===== src/rtl/add_pipe_nbit_pkg.sv =====
// Shared types and defaults for the pipelined chunked adder/subtractor.
package add_pipe_nbit_pkg;

    localparam int unsigned DEFAULT_WIDTH = 16;
    localparam int unsigned DEFAULT_CHUNK = 4;

    // Per-stage control carried alongside the data
    typedef struct packed {
        logic valid;
        logic carry;
    } stage_ctrl_t;

    function automatic int unsigned num_stages(input int unsigned width, input int unsigned chunk);
        return (chunk == 0) ? 1 : width / chunk;
    endfunction

endpackage


===== src/rtl/add_pipe_nbit_if.sv =====
// Operand/result stream bundle for add_pipe_nbit; master drives operands, slave is the adder.
interface add_pipe_nbit_if
    import add_pipe_nbit_pkg::*;
#(
    parameter int unsigned WIDTH = DEFAULT_WIDTH
);
    logic             in_valid;
    logic             in_ready;
    logic [WIDTH-1:0] a;
    logic [WIDTH-1:0] b;
    logic             cin;
    logic             sub;
    logic             out_valid;
    logic             out_ready;
    logic [WIDTH-1:0] sum;
    logic             cout;
    logic             ovf;

    modport master (
        output in_valid, a, b, cin, sub, out_ready,
        input  in_ready, out_valid, sum, cout, ovf
    );

    modport slave (
        input  in_valid, a, b, cin, sub, out_ready,
        output in_ready, out_valid, sum, cout, ovf
    );

endinterface


===== src/rtl/add_chunk.sv =====
// Combinational CHUNK-bit ripple adder; also exposes the carry into its MSB for overflow.
module add_chunk #(
    parameter int unsigned CHUNK = 4
) (
    input  logic [CHUNK-1:0] a,
    input  logic [CHUNK-1:0] b,
    input  logic             ci,
    output logic [CHUNK-1:0] s,
    output logic             co,
    output logic             c_msb_in
);

    always_comb begin
        logic cy;
        cy       = ci;
        s        = '0;
        c_msb_in = 1'b0;
        for (int i = 0; i < int'(CHUNK); i++) begin
            if (i == int'(CHUNK) - 1) begin
                c_msb_in = cy;
            end
            s[i] = a[i] ^ b[i] ^ cy;
            cy   = (a[i] & b[i]) | (cy & (a[i] ^ b[i]));
        end
        co = cy;
    end

endmodule


===== src/rtl/add_pipe_nbit.sv =====
// Pipelined WIDTH-bit adder/subtractor: one CHUNK-bit ripple stage per register stage,
// whole pipe advances together under a single valid/ready enable.
module add_pipe_nbit
    import add_pipe_nbit_pkg::*;
#(
    parameter int unsigned WIDTH = DEFAULT_WIDTH,
    parameter int unsigned CHUNK = DEFAULT_CHUNK
) (
    input  logic           clk,
    input  logic           rst,
    add_pipe_nbit_if.slave bus
);

    localparam int unsigned STAGES = num_stages(WIDTH, CHUNK);

    if (CHUNK == 0 || (WIDTH % CHUNK) != 0) begin : g_bad_cfg
        $error("add_pipe_nbit: WIDTH (%0d) must be a non-zero multiple of CHUNK (%0d)", WIDTH, CHUNK);
    end

    // Stage boundaries: index k is the input of stage k, index k+1 its registered output
    logic [WIDTH-1:0] a_bnd    [STAGES];
    logic [WIDTH-1:0] b_bnd    [STAGES];
    logic [WIDTH-1:0] s_bnd    [STAGES+1];
    stage_ctrl_t      ctrl_bnd [STAGES+1];
    logic             co_c     [STAGES];
    logic             cmsb_c   [STAGES];
    logic             adv_c;
    logic             ovf_q;

    assign adv_c        = ~ctrl_bnd[STAGES].valid | bus.out_ready;
    assign bus.in_ready = adv_c;

    // Subtract as a + ~b + 1; a borrow-in simply cancels that +1
    assign a_bnd[0]    = bus.a;
    assign b_bnd[0]    = bus.sub ? ~bus.b : bus.b;
    assign s_bnd[0]    = '0;
    assign ctrl_bnd[0] = '{valid: bus.in_valid, carry: bus.cin ^ bus.sub};

    for (genvar k = 0; k < STAGES; k++) begin : g_stage
        logic [CHUNK-1:0] s_c;
        logic [WIDTH-1:0] s_d;
        logic [WIDTH-1:0] s_q;
        stage_ctrl_t      ctrl_d;
        stage_ctrl_t      ctrl_q;

        add_chunk #(
            .CHUNK(CHUNK)
        ) u_chunk (
            .a       (a_bnd[k][k*CHUNK +: CHUNK]),
            .b       (b_bnd[k][k*CHUNK +: CHUNK]),
            .ci      (ctrl_bnd[k].carry),
            .s       (s_c),
            .co      (co_c[k]),
            .c_msb_in(cmsb_c[k])
        );

        always_comb begin
            s_d                   = s_bnd[k];
            s_d[k*CHUNK +: CHUNK] = s_c;
            ctrl_d                = '{valid: ctrl_bnd[k].valid, carry: co_c[k]};
        end

        always_ff @(posedge clk) begin
            if (rst) begin
                ctrl_q <= '0;
                s_q    <= '0;
            end else if (adv_c) begin
                ctrl_q <= ctrl_d;
                s_q    <= s_d;
            end
        end

        assign s_bnd[k+1]    = s_q;
        assign ctrl_bnd[k+1] = ctrl_q;

        // Operands are only forwarded while there are chunks left to add
        if (k < STAGES - 1) begin : g_fwd
            logic [WIDTH-1:0] a_q;
            logic [WIDTH-1:0] b_q;

            always_ff @(posedge clk) begin
                if (rst) begin
                    a_q <= '0;
                    b_q <= '0;
                end else if (adv_c) begin
                    a_q <= a_bnd[k];
                    b_q <= b_bnd[k];
                end
            end

            assign a_bnd[k+1] = a_q;
            assign b_bnd[k+1] = b_q;
        end
    end

    // Signed overflow: carry into MSB differs from carry out of MSB
    always_ff @(posedge clk) begin
        if (rst) begin
            ovf_q <= 1'b0;
        end else if (adv_c) begin
            ovf_q <= co_c[STAGES-1] ^ cmsb_c[STAGES-1];
        end
    end

    assign bus.out_valid = ctrl_bnd[STAGES].valid;
    assign bus.sum       = s_bnd[STAGES];
    assign bus.cout      = ctrl_bnd[STAGES].carry;
    assign bus.ovf       = ovf_q;

endmodule


===== src/flat_wrapper.sv =====
// flat-port wrapper written by rule: the top's interface ports become plain ports
module add_pipe_nbit_flat import add_pipe_nbit_pkg::*;
#(
    parameter int unsigned WIDTH = DEFAULT_WIDTH,
    parameter int unsigned CHUNK = DEFAULT_CHUNK
)
  (clk, rst, bus_in_valid, bus_a, bus_b, bus_cin, bus_sub, bus_out_ready, bus_in_ready, bus_out_valid, bus_sum, bus_cout, bus_ovf);
  add_pipe_nbit_if #(.WIDTH(WIDTH)) bus_i ();
  input  logic clk;
  input  logic rst;
  input wire logic [$bits(bus_i.in_valid)-1:0] bus_in_valid;
  input wire logic [$bits(bus_i.a)-1:0] bus_a;
  input wire logic [$bits(bus_i.b)-1:0] bus_b;
  input wire logic [$bits(bus_i.cin)-1:0] bus_cin;
  input wire logic [$bits(bus_i.sub)-1:0] bus_sub;
  input wire logic [$bits(bus_i.out_ready)-1:0] bus_out_ready;
  output wire logic [$bits(bus_i.in_ready)-1:0] bus_in_ready;
  output wire logic [$bits(bus_i.out_valid)-1:0] bus_out_valid;
  output wire logic [$bits(bus_i.sum)-1:0] bus_sum;
  output wire logic [$bits(bus_i.cout)-1:0] bus_cout;
  output wire logic [$bits(bus_i.ovf)-1:0] bus_ovf;
  assign bus_i.in_valid = bus_in_valid;
  assign bus_i.a = bus_a;
  assign bus_i.b = bus_b;
  assign bus_i.cin = bus_cin;
  assign bus_i.sub = bus_sub;
  assign bus_i.out_ready = bus_out_ready;
  assign bus_in_ready = bus_i.in_ready;
  assign bus_out_valid = bus_i.out_valid;
  assign bus_sum = bus_i.sum;
  assign bus_cout = bus_i.cout;
  assign bus_ovf = bus_i.ovf;
  add_pipe_nbit #(.WIDTH(WIDTH), .CHUNK(CHUNK)) u_core (.clk(clk), .rst(rst), .bus(bus_i));
endmodule

===== config.mk =====
export PLATFORM = ihp-sg13g2
export DESIGN_NAME = add_pipe_nbit_flat
export DESIGN_NICKNAME = d
export VERILOG_FILES = /design/src/rtl/add_pipe_nbit_pkg.sv /design/src/rtl/add_pipe_nbit_if.sv /design/src/rtl/add_chunk.sv /design/src/rtl/add_pipe_nbit.sv /design/src/flat_wrapper.sv
export SDC_FILE = /design/constraint.sdc
export NUM_CORES = 1
export LEC_CHECK = 0
export BUFFER_PORTS_ARGS = -buffer_cell sg13g2_buf_4
export CAP_MARGIN = 0
export CORE_ASPECT_RATIO = 0.75
export CORE_MARGIN = 25
export CORE_UTILIZATION = 50
export DETAILED_ROUTE_END_ITERATION = 10
export PLACE_DENSITY = 0.72
export SYNTH_ARGS = -nofsm -noshare
export SYNTH_HDL_FRONTEND = slang
export SYNTH_SLANG_ARGS = --single-unit

===== constraint.sdc =====
create_clock -name clk -period 1.2 [get_ports clk]
set_input_delay 0.24 -clock clk [delete_from_list [all_inputs] [get_ports clk]]
set_output_delay 0.24 -clock clk [all_outputs]
set_load 0.02 [all_outputs]

After elaboration in Yosys (flattened, before gate mapping)
Index checks and enable logic that the tools add are counted.
- register bits: 145
- input bits: 38
- output and inout bits: 20
- logic and storage cells: 105
- muxes and demuxes: 1
- bitwise logic cells: 85
- operators with widths (kind ; count):
    1-bit XOR ; 34
    1-bit AND ; 32
    1-bit OR ; 17
    16-bit two-way mux ; 1
    16-bit inverter ; 1
    1-bit inverter ; 1

Logic depth before layout (Yosys ltp)
Gate-level depths: netlist of the first run.
- word-level depth: 11
- depth in mapped cells: 7
- depth with buffers taken out: 6

By module
Synthesis of the first run repeated with hierarchy kept, for this count alone.
- cell total of the unflattened synthesis: 537
- area, all modules: 8959.4 um^2
- by module, submodules not included (module ; times used ; cells each ; area each (um^2) ; seq. area each (um^2)):
    add_pipe_nbit ; 1 ; 429 ; 7798.3 ; 4751.9
    add_chunk ; 4 ; 27 ; 290.3 ; 0.0

Worst setup path before layout of the first run
Ideal clock, no wire load.
- kind: in2reg
- start: input bus_a[0]
- end: register u_core.g_stage[0].ctrl_q, in the netlist u_core.ctrl_bnd[6]
- setup time: 0.119 ns
- arrival: 0.916 ns
- slack: 0.165 ns
- stages on the path: 7
- path buffers: 1
- cell sequence: buf_8 > nor2b_1 > nor4_2 > nor4_1 > nor4_2 > o21ai_1 > nor2b_1
- longest elaborated chain between the ends: 9
- ends and longest elaborated chain (item ; RTL line ; RTL):
    start: declaration ; flat_wrapper.sv:12 ; input wire logic [$bits(bus_i.a)-1:0] bus_a;
    1-bit XOR ; add_chunk.sv:23 ; cy = (a[i] & b[i]) | (cy & (a[i] ^ b[i]));
    1-bit AND ; add_chunk.sv:23 ;
    1-bit OR * ; add_chunk.sv:23 ;
    1-bit AND * ; add_chunk.sv:23 ;
    1-bit OR * ; add_chunk.sv:23 ;
    1-bit AND * ; add_chunk.sv:23 ;
    1-bit OR * ; add_chunk.sv:23 ;
    1-bit AND * ; add_chunk.sv:23 ;
    1-bit OR * ; add_chunk.sv:23 ;
    end signal: assignment ; add_pipe_nbit.sv:68 ; ctrl_q <= ctrl_d;
    end: declaration ; add_pipe_nbit.sv:44 ; stage_ctrl_t ctrl_q;
Every way passes the cells marked *; elsewhere a longest branch is shown, timed or not.
A chain may end at the register's enable or synchronous reset.

Worst setup path in the final report of the first run
- start: register u_core.g_stage[3].ctrl_q, in the netlist u_core.bus.out_valid
- end: output bus_in_ready
- longest elaborated chain between the ends: 2
- ends and longest elaborated chain (item ; RTL line ; RTL):
    start: declaration ; add_pipe_nbit.sv:44 ;
    start signal: assignment ; add_pipe_nbit.sv:68 ;
    1-bit inverter ; add_pipe_nbit.sv:30 ; assign adv_c = ~ctrl_bnd[STAGES].valid | bus.out_ready;
    1-bit OR ; add_pipe_nbit.sv:30 ;
    end: declaration ; flat_wrapper.sv:17 ; output wire logic [$bits(bus_i.in_ready)-1:0] bus_in_ready;
Every way passes these cells.

==> reports/summary.txt, run 1 <==
Status: finished with violations
Violated checks: max-fanout violations
Max-fanout violation count: 1
Share of layout cells above drive strength 1: 13.2%
Buffer depth of the longest clock path: 2
CTS Sinks: 97
Distinct cells, synth: 29
# DRC: 0
Clock Skew: 0.00927 ns
Routed Antenna Nets: 0
Total number of yosys warnings: 1
Root buf cell: buf_8
Drt wl/cell: 19.7 um
Post-synth top area cell: dfrbpq_1
DRT Pass-1 Iters: 4
Critical path's slowest cell: dfrbpq_2
DR vias/cell: 5.11
Final worst path period share: 93.0%
Hold slack: 0.113 ns
PwrDens: 724 nW/um^2
DR iter-0 viols: 159
Hold Path Class: input pin to flop
FF+latch count, synth: 97
Element type at the critical path end: output pin
Worst IR drop on VDD: 0.0200 V
Fill cell count: 794
Post-DP HPWL: 11700 um
Initial Util: 52.4%
CP Cell Sequence: nor2b_2, inv_4, buf_8, buf_4
First-pass GRT wire length: 24400 um
Startpoint Class: flop
Largest net degree at the start of global routing: 17
Nets: 782
Initial antenna violation count: 0
Final hold vios: 0
Grt total ovfl: 0
Seq/Total Area, Yosys: 54.6%
Crit-path max cell delay: 0.18 ns
Crit path DAT: 0.88 ns
Achievable clock frequency: 896 MHz
Unrepaired setup endpoints after global routing: no
Die ar.: 33300 sq um
TritonCTS clock tree: done
Area growth, synth to finish: 30.0%
TNS Setup: 0 ns
Inst Count DP: 715
Htree depth: 4
Vias in the first global route: 4106
I/O Pins: 58
Post-synthesis cell area: 8710 sq um
Tmin final: 1.12 ns
GRT Overall Usage: 6.22%
Max cap viols: 0
Dominant cells by area after synthesis: dfrbpq_1, nand2_1, a21oi_1
Slew @ Worst Pin: 0.196 ns
Slew Limit Fails: 0
CTS Buf Count: 17
Finished Cell Area: 11300 sq um
WP buf/inv: 3
Height of the chip: 164 um
Via count: 3865
Worst Path Required: 0.96 ns
DP Area: 10400 sq um
Die W: 202 um
Post-synthesis cell count: 541
PnR worst setup slack: 0.0843 ns
Port Buffers: 57
Mean Syn Cell Area: 16.1 sq um
Row cnt: 29
Max-slew headroom: 92.2%
Core area: 16600 sq um
Ant. Diodes: 0
Dpl ws: -0.0660 ns
Gpl congestion: 0.494
Crit Path Max Fanout: 6
Post-Route WL: 14900 um
Final Setup Violations: 0
Clock-pin slew on the worst setup and hold paths: 0.03 ns
Top cell family by delay on the critical path: buffers and inverters
Fin cells: 757
Crit Path Class: flop to output pin
Total leakage power: 406 nW
Worst skew pair latency: 0.30 ns
Top cell type's share of synthesized area: 54.6%
Tap Count: 0
==> worst reg2reg max path: stages, from the launching register on <==
cell and delay [ns]:
dfrbpq_2 0.18, nor2b_2 0.16, buf_4 0.17, buf_2 0.10, buf_1 0.17, nand2_1 0.09, a21oi_1 0.08
==> state kept, by name, summed over array words and instances, names as in the netlist <==
register,flops
u_core.bus.cout,1
u_core.bus.out_valid,1
u_core.bus.ovf,1
u_core.bus.sum,16
u_core.ctrl_bnd,6
u_core.g_stage.g_fwd.a_q,24
u_core.g_stage.g_fwd.b_q,24
u_core.g_stage.s_q,24
==> metal layers <==
layer,part of all wire [%],wire (um),track usage (%)
Metal2,53,7890,15.2
Metal3,46,6870,10.3
Metal4,0.90,134,0
Metal5,0,0,0
==> what timing repair did <==
action                     CTS  global route
setup endpoints to repair    5             3
resized for setup            2             1
gates cloned                 0             0
setup buffers                1             9
hold buffers                 0             0
==> metrics by stage <==
step           total power (W)  util [%]
6_report               0.00821      68.1
5_1_grt                0.00846      68.1
4_1_cts                0.00825      67.7
3_5_place_dp           0.00523      62.6
3_3_place_gp           0.00521      62.6
2_1_floorplan          0.00503         -
==> Yosys cell counts, drive strengths merged <==
library cell  instances
nand2               151
dfrbpq               97
a21oi                84
nor2                 46
buf                  37
nor3                 27
xnor2                25
o21ai                18
xor2                 17
inv                   7
nor2b                 7
a21o                  5
and3                  5
nor4                  3
or2                   3
a22oi                 2
and2                  2
nand2b                1
nand3                 1
nand3b                1
or3                   1
tiehi                 1
==> final timing paths <==
check	start	to	slack (ns)	cells after the start
worst max-delay path	u_core.bus.out_valid	bus_in_ready	0.08	4
worst min-delay path	rst	u_core.g_stage[0].g_fwd.a_q[11]	0.11	2
worst max register to register	u_core.bus.out_valid	u_core.ctrl_bnd[7]	0.11	6
worst min register to register	u_core.g_stage[1].g_fwd.b_q[14]	u_core.g_stage[1].g_fwd.b_q[14]	0.29	2
==> power breakdown <==
| part | internal (W) | switching (W) | total [W] |
|---|---|---|---|
| Combinational | 0.000242 | 0.000266 | 0.000508 |
| Clock | 0.00203 | 0.000977 | 0.00301 |
| Sequential | 0.00461 | 0.0000802 | 0.00469 |
==> layout make-up <==
cell class,instances,area (sq um),area share (%)
tie cells,97,704,6.21
multi-input cells,399,3580,31.6
repair buffers,125,1420,12.5
clock buffers,17,749,6.62
clock inverters,15,81.6,0.721
flip-flops and latches,97,4750,42.0
inverters,7,43.5,0.384
==> layout by cell type, fill, tap and decap left out, drive strengths merged <==
| master | n |
|---|---|
| nand2 | 151 |
| buf | 142 |
| tiehi | 97 |
| dfrbpq | 97 |
| a21oi | 84 |
| nor2 | 46 |
| nor3 | 27 |
| xnor2 | 25 |
| inv | 22 |
| o21ai | 18 |
| xor2 | 17 |
| nor2b | 7 |
| a21o | 5 |
| and3 | 5 |
| or2 | 3 |
| nor4 | 3 |
| and2 | 2 |
| a22oi | 2 |
| or3 | 1 |
| nand2b | 1 |
| nand3 | 1 |
| nand3b | 1 |
==> cells by family after synthesis <==
| logic type | share of synthesized area, % |
|---|---|
| DFF | 54.6 |
| other | 0.0833 |
| AOI/OAI and AO/OA | 11.6 |
| buffers and inverters | 4.35 |
| xor gates and xnor gates | 7.00 |
| and+or+nand+nor | 22.4 |
No activity file was read; power rests on OpenSTA's default activity.
==> inputs of run 2 (changes only) <==
Settings changed: CELL_PAD_IN_SITES_DETAIL_PLACEMENT set to 0, CELL_PAD_IN_SITES_GLOBAL_PLACEMENT set to 2, CORE_UTILIZATION 50 to 39, PLACE_DENSITY 0.72 to 0.82.
==> run 2 against run 1 <==
Net effect: the run still ends with max-fanout violations unresolved; combinational power about the same; clock power barely moved; clock skew rose by 0.0041 ns; largest cell class unchanged; critical path type unchanged; core utilization decreased by 15 points; critical path depth unchanged; power rose by 0.46%; final cell count down 0.40%; first-iteration DRC count decreased by 15%; routed wire length up 5.6%; sequential share of layout area is essentially flat.
==> reports/summary.txt, run 2 (synthesis gave the netlist of run 1 again) <==
Status: finished with violations
Violated checks: max-fanout violations
Area occupied by multi-input gates: 3580 sq um
DR iter-0 viols: 135
WP depth: 4
Max-fanout violation count: 1
PnR worst setup slack: 0.0945 ns
Final worst path period share: 92.1%
Max cap viols: 0
Slew @ Worst Pin: 0.205 ns
Hold_buf cts: 0
Metal3 wire len: 7620 um
Clock-pin slew on the worst setup and hold paths: 0.03 ns
PwrDens: 728 nW/um^2
CTS Buf Count: 17
Worst IR drop on VDD: 0.00946 V
Element type at the critical path end: output pin
First-pass GRT wire length: 25600 um
Tap Count: 0
Commonest non-fill, non-tap cell in the layout: nand2_1
Achievable clock frequency: 905 MHz
Worst reg2reg endpoint: u_core.bus.ovf
Grt total ovfl: 0
Sequential cell area: 4750 sq um
TritonCTS clock tree: done
Row cnt: 33
Worst Path Required: 0.96 ns
Reg-to-reg critical path startpoint: u_core.ctrl_bnd[2]
DR vias/cell: 5.02
Vias in the first global route: 4225
Startpoint Class: flop
Die W: 223 um
DRT Pass-1 Iters: 4
DR WL Metal4: 74 um
Gpl congestion: 0.498
CTS Sinks: 97
Final Setup Violations: 0
Fill cell count: 1216
Tmin final: 1.11 ns
Post-Route WL: 15700 um
Crit Path Max Fanout: 8
Crit-path max cell delay: 0.19 ns
Crit path DAT: 0.87 ns
Post-DP HPWL: 12400 um
Core area: 21400 sq um
I/O Pins: 58
# DRC: 0
Setup slack, reg-to-reg: 0.13 ns
Clock Skew: 0.0134 ns
Drt wl/cell: 20.9 um
Critical path's slowest cell: dfrbpq_2
WP buf/inv: 3
Height of the chip: 179 um
Initial antenna violation count: 0
Final hold vios: 0
Most frequent cells in the layout: nand2_1, tiehi, dfrbpq_1
Largest net degree at the start of global routing: 17
Buffer depth of the longest clock path: 2
Area growth, synth to finish: 30.0%
Worst path most repeated cell: buf_4
Top flop regs: u_core.g_stage.g_fwd.a_q (24), u_core.g_stage.g_fwd.b_q (24), u_core.g_stage.s_q (24)
WL Metal2: 8040 um
Top cell family by delay on the critical path: buffers and inverters
GRT Overall Usage: 5.62%
Nets: 779
Total leakage power: 695 nW
Worst setup path start: u_core.bus.out_valid
Reg2Reg Depth: 6
Hold Path Class: input pin to flop
Die ar.: 39900 sq um
Worst skew pair latency: 0.30 ns
TNS Setup: 0 ns
Worst Setup EP: bus_in_ready
Slew Limit Fails: 0
Share of layout cells above drive strength 1: 13.5%
Port Buffers: 57
Root buf cell: buf_8
Via count: 3788
Crit Path Class: flop to output pin
Dpl ws: -0.0313 ns
Initial Util: 40.6%
Max-slew headroom: 91.8%
Routed Antenna Nets: 0
CP Cell Sequence: nor2b_2, inv_4, buf_4, buf_4
Htree depth: 4
Ant. Diodes: 0
-- run 2: final cells by class --
cell class	count	share of cell area (%)
Multi-Input combinational cell	399	31.6
Clock inverter	15	0.721
Inverter	7	0.385
Sequential cell	97	42.0
Clock buffer	17	6.62
Tie cell	97	6.22
Timing Repair Buffer	122	12.5
-- run 2: worst min-delay path: cells and delay by family --
family	cells	cell delay (ns)
buffers and inverters	1	0.06
and+or+nand+nor	1	0.03
AOI/OAI and AO/OA	1	0.05
-- run 2: metrics by stage --
step / utilization, % / hold slack, ns / std cells / cell area (sq um) / power, W
final: 52.8 / 0.108 / 754 / 11300 / 0.00824
after floorplan: - / 0.270 / 637 / 9410 / 0.00503
after global routing: 52.8 / 0.0702 / 754 / 11300 / 0.00853
after global placement: 48.6 / 0.280 / 718 / 10400 / 0.00523
after CTS: 52.6 / 0.104 / 751 / 11300 / 0.00832
after detailed placement: 48.6 / 0.283 / 718 / 10400 / 0.00524
-- run 2: how the worst min path moves through the flow --
stage                                                from  cells past startpoint                               to
after CTS                                       bus_a[14]                      3  u_core.g_stage[0].g_fwd.a_q[14]
final                                           bus_a[14]                      3  u_core.g_stage[0].g_fwd.a_q[14]
after floorplan                        u_core.ctrl_bnd[3]                      2             u_core.bus.out_valid
after global routing                            bus_a[14]                      3  u_core.g_stage[0].g_fwd.a_q[14]
after global placement    u_core.g_stage[0].g_fwd.a_q[12]                      2  u_core.g_stage[0].g_fwd.a_q[12]
after detailed placement  u_core.g_stage[0].g_fwd.a_q[11]                      2  u_core.g_stage[1].g_fwd.a_q[11]
-- run 2: routing by layer --
metal,up-vias,track usage [%],share of wire (%)
Metal2,1609,12.6,51
Metal4,0,0,0.47
Metal3,16,10.1,48
Metal5,-,0,0
Metal1,2163,-,-
-- run 2: what timing repair did --
action	CTS	global route
setup buffers	1	3
cloned	0	0
endpoints found under the setup margin	1	28
pin swaps	0	4
resized for setup	4	6
-- run 2: where the power goes --
part           switching, W  total, W  internal, W
sequential        0.0000809   0.00469      0.00461
clock               0.00101   0.00304      0.00203
combinational      0.000267  0.000509     0.000242
total               0.00136   0.00824      0.00688
==> inputs of run 3 (changes only) <==
Settings changed: CORE_UTILIZATION 39 to 35, PLACE_DENSITY 0.82 to 0.78.
Clock period 1.2 ns to 1 ns, I/O delays scaled along.
==> run 3 against run 2 <==
Net effect: the run ends with max-fanout violations, negative setup slack unresolved; sequential share of layout area is 3.2 points lower; critical path depth is 1 higher; count of clock-buffer cells in the layout stayed put; global-route usage is 0.40 points lower; sequential cell count stayed put; sequential power is 20% higher; clock skew is 0.0063 ns lower; final area is 8.3% higher; via count is 4.9% higher; setup slack worse by 0.15 ns; first-iteration DRC count is 21% lower; non-clock buffer count is 43 higher; critical endpoint unchanged; largest power group unchanged; highest routed layer unchanged.
==> reports/summary.txt, run 3 (synthesis gave the netlist of run 1 again) <==
Status: finished with violations
Violated checks: max-fanout violations, negative setup slack
Grt total ovfl: 0
Worst setup path start: u_core.bus.out_valid
Tot Pwr: 0.00999 W
PwrDens: 814 nW/um^2
Via count: 3973
Reg-to-reg critical path startpoint: u_core.bus.out_valid
Clock Skew: 0.00710 ns
Crit Path Max Fanout: 2
Top flop regs: u_core.g_stage.g_fwd.a_q (24), u_core.g_stage.g_fwd.b_q (24), u_core.g_stage.s_q (24)
Sw Pwr: 0.00166 W
Largest net degree at the start of global routing: 17
Htree depth: 4
Commonest non-fill, non-tap cell in the layout: nand2_1
Worst skew pair latency: 0.30 ns
Reg2Reg Depth: 8
Share of layout cells above drive strength 1: 20.3%
Max-slew headroom: 92.8%
DRT Pass-1 Iters: 4
Worst Path Required: 0.80 ns
Tap Count: 0
Post-DP HPWL: 12500 um
Final Core Density: 51.1%
Internal: 0.00832 W
Hold Path Class: input pin to flop
WL Metal2: 8370 um
Slew @ Worst Pin: 0.180 ns
Initial Util: 36.3%
Die ar.: 43300 sq um
Clock share of power: 36.7%
First-pass GRT wire length: 26100 um
CTS Buf Count: 17
Crit Path Class: flop to output pin
Post-Route WL: 16200 um
CP Cell Sequence: nor2b_2, buf_8, inv_16, buf_16, buf_16
Setup slack, reg-to-reg: -0.03 ns
Worst IR drop on VDD: 0.0177 V
Row cnt: 35
Drt wl/cell: 20.4 um
Slew Limit Fails: 0
Worst reg2reg endpoint: u_core.g_stage[2].g_fwd.a_q[12]
Switching share of power: 16.6%
Critical path's slowest cell: dfrbpq_1
Die W: 232 um
# DRC: 0
DR vias/cell: 4.98
Clock-pin slew on the worst setup and hold paths: 0.03 ns
GRT Overall Usage: 5.22%
Sequential share of power: 56.3%
DR WL Metal4: 50 um
Ant. Diodes: 0
Metal3 wire len: 7820 um
Port Buffers: 57
PnR worst setup slack: -0.0580 ns
Vias in the first global route: 4313
Element type at the critical path end: output pin
Area growth, synth to finish: 40.8%
Achievable clock frequency: 945 MHz
Most frequent cells in the layout: nand2_1, tiehi, dfrbpq_1
Gpl congestion: 0.509
Root buf cell: buf_8
Total leakage power: 811 nW
I/O Pins: 58
Final worst path period share: 106%
Crit-path max cell delay: 0.18 ns
TritonCTS clock tree: done
Crit path DAT: 0.86 ns
Height of the chip: 187 um
Worst path most repeated cell: buf_16
Max-fanout violation count: 1
Startpoint Class: flop
Buffer depth of the longest clock path: 2
CTS Sinks: 97
Initial antenna violation count: 0
Combinational group share of total power: 7.0%
Tmin final: 1.06 ns
Routed Antenna Nets: 0
Final hold vios: 0
Dpl ws: -0.151 ns
Final Setup Violations: 60
DR iter-0 viols: 107
Max cap viols: 0
Worst Setup EP: bus_in_ready
Unrepaired setup endpoints after global routing: yes
Core area: 24000 sq um
Nets: 822
==> run 3: cell types whose count changed in the layout (fill, tap and decap cells not counted), sizes merged <==
cell	before	now
buf	139	182
==> run 3: power by group through the flow <==
stage               Combinational (W)  Clock (W)  Sequential [W]
floorplan                    0.000381          0         0.00566
global placement             0.000662          0         0.00566
detailed placement           0.000669          0         0.00566
CTS                          0.000684    0.00376         0.00562
global route                 0.000786    0.00389         0.00564
finish                       0.000696    0.00367         0.00562
==> run 3: worst min path at each step <==
| stage | startpoint | endpoint | slack (ns) | cells past startpoint |
|---|---|---|---|---|
| 2_1_floorplan | u_core.ctrl_bnd[3] | u_core.bus.out_valid | 0.27 | 2 |
| 3_3_place_gp | u_core.ctrl_bnd[3] | u_core.ctrl_bnd[3] | 0.28 | 2 |
| 3_5_place_dp | u_core.g_stage[1].g_fwd.b_q[14] | u_core.g_stage[2].g_fwd.b_q[14] | 0.28 | 2 |
| 4_1_cts | bus_a[12] | u_core.g_stage[0].g_fwd.a_q[12] | 0.05 | 3 |
| 5_1_grt | bus_a[9] | u_core.g_stage[0].g_fwd.a_q[9] | 0.05 | 3 |
| 6_report | bus_a[13] | u_core.g_stage[0].g_fwd.a_q[13] | 0.07 | 3 |
==> run 3: cell type report <==
cell class	count	area [sq um]
sequential	97	4760
multi-input combinational	399	3680
clock inverter	15	81.6
fill	1400	11700
clock buffer	17	749
tie	97	704
timing repair buffer	165	2220
inverter	7	67.1
==> run 3: per-stage QoR <==
step / instance area [sq um] / setup TNS [ns] / hold slack (ns) / instances
floorplan: 9410 / 0 / 0.270 / 637
global placement: 11000 / -0.273 / 0.280 / 751
detailed placement: 11000 / -2.03 / 0.283 / 752
CTS: 12000 / -2.88 / 0.0471 / 795
global route: 12300 / -6.81 / 0.0528 / 797
finish: 12300 / -0.754 / 0.0711 / 797
==> run 3: per-layer routing <==
metal   global-route usage, %  share of wire [%]  vias to the layer above
Metal5                      0                  0                        -
Metal4                      0               0.31                        0
Metal3                   8.96                 48                       12
Metal2                   12.3                 52                     1709
Metal1                      -                  -                     2252
==> run 3: timing repair <==
item | CTS | global route
hold buffers | 0 | 0
resized for setup | 25 | 37
pin swaps | 5 | 13
endpoints found under the setup margin | 20 | 95
setup buffers | 11 | 2
==> run 3: critical path, delay by kind of cell, from the launching register on <==
kind | cells | cell delay, ns
flip-flops | 1 | 0.18
buffers and inverters | 4 | 0.27
AND/OR/NAND/NOR | 1 | 0.12
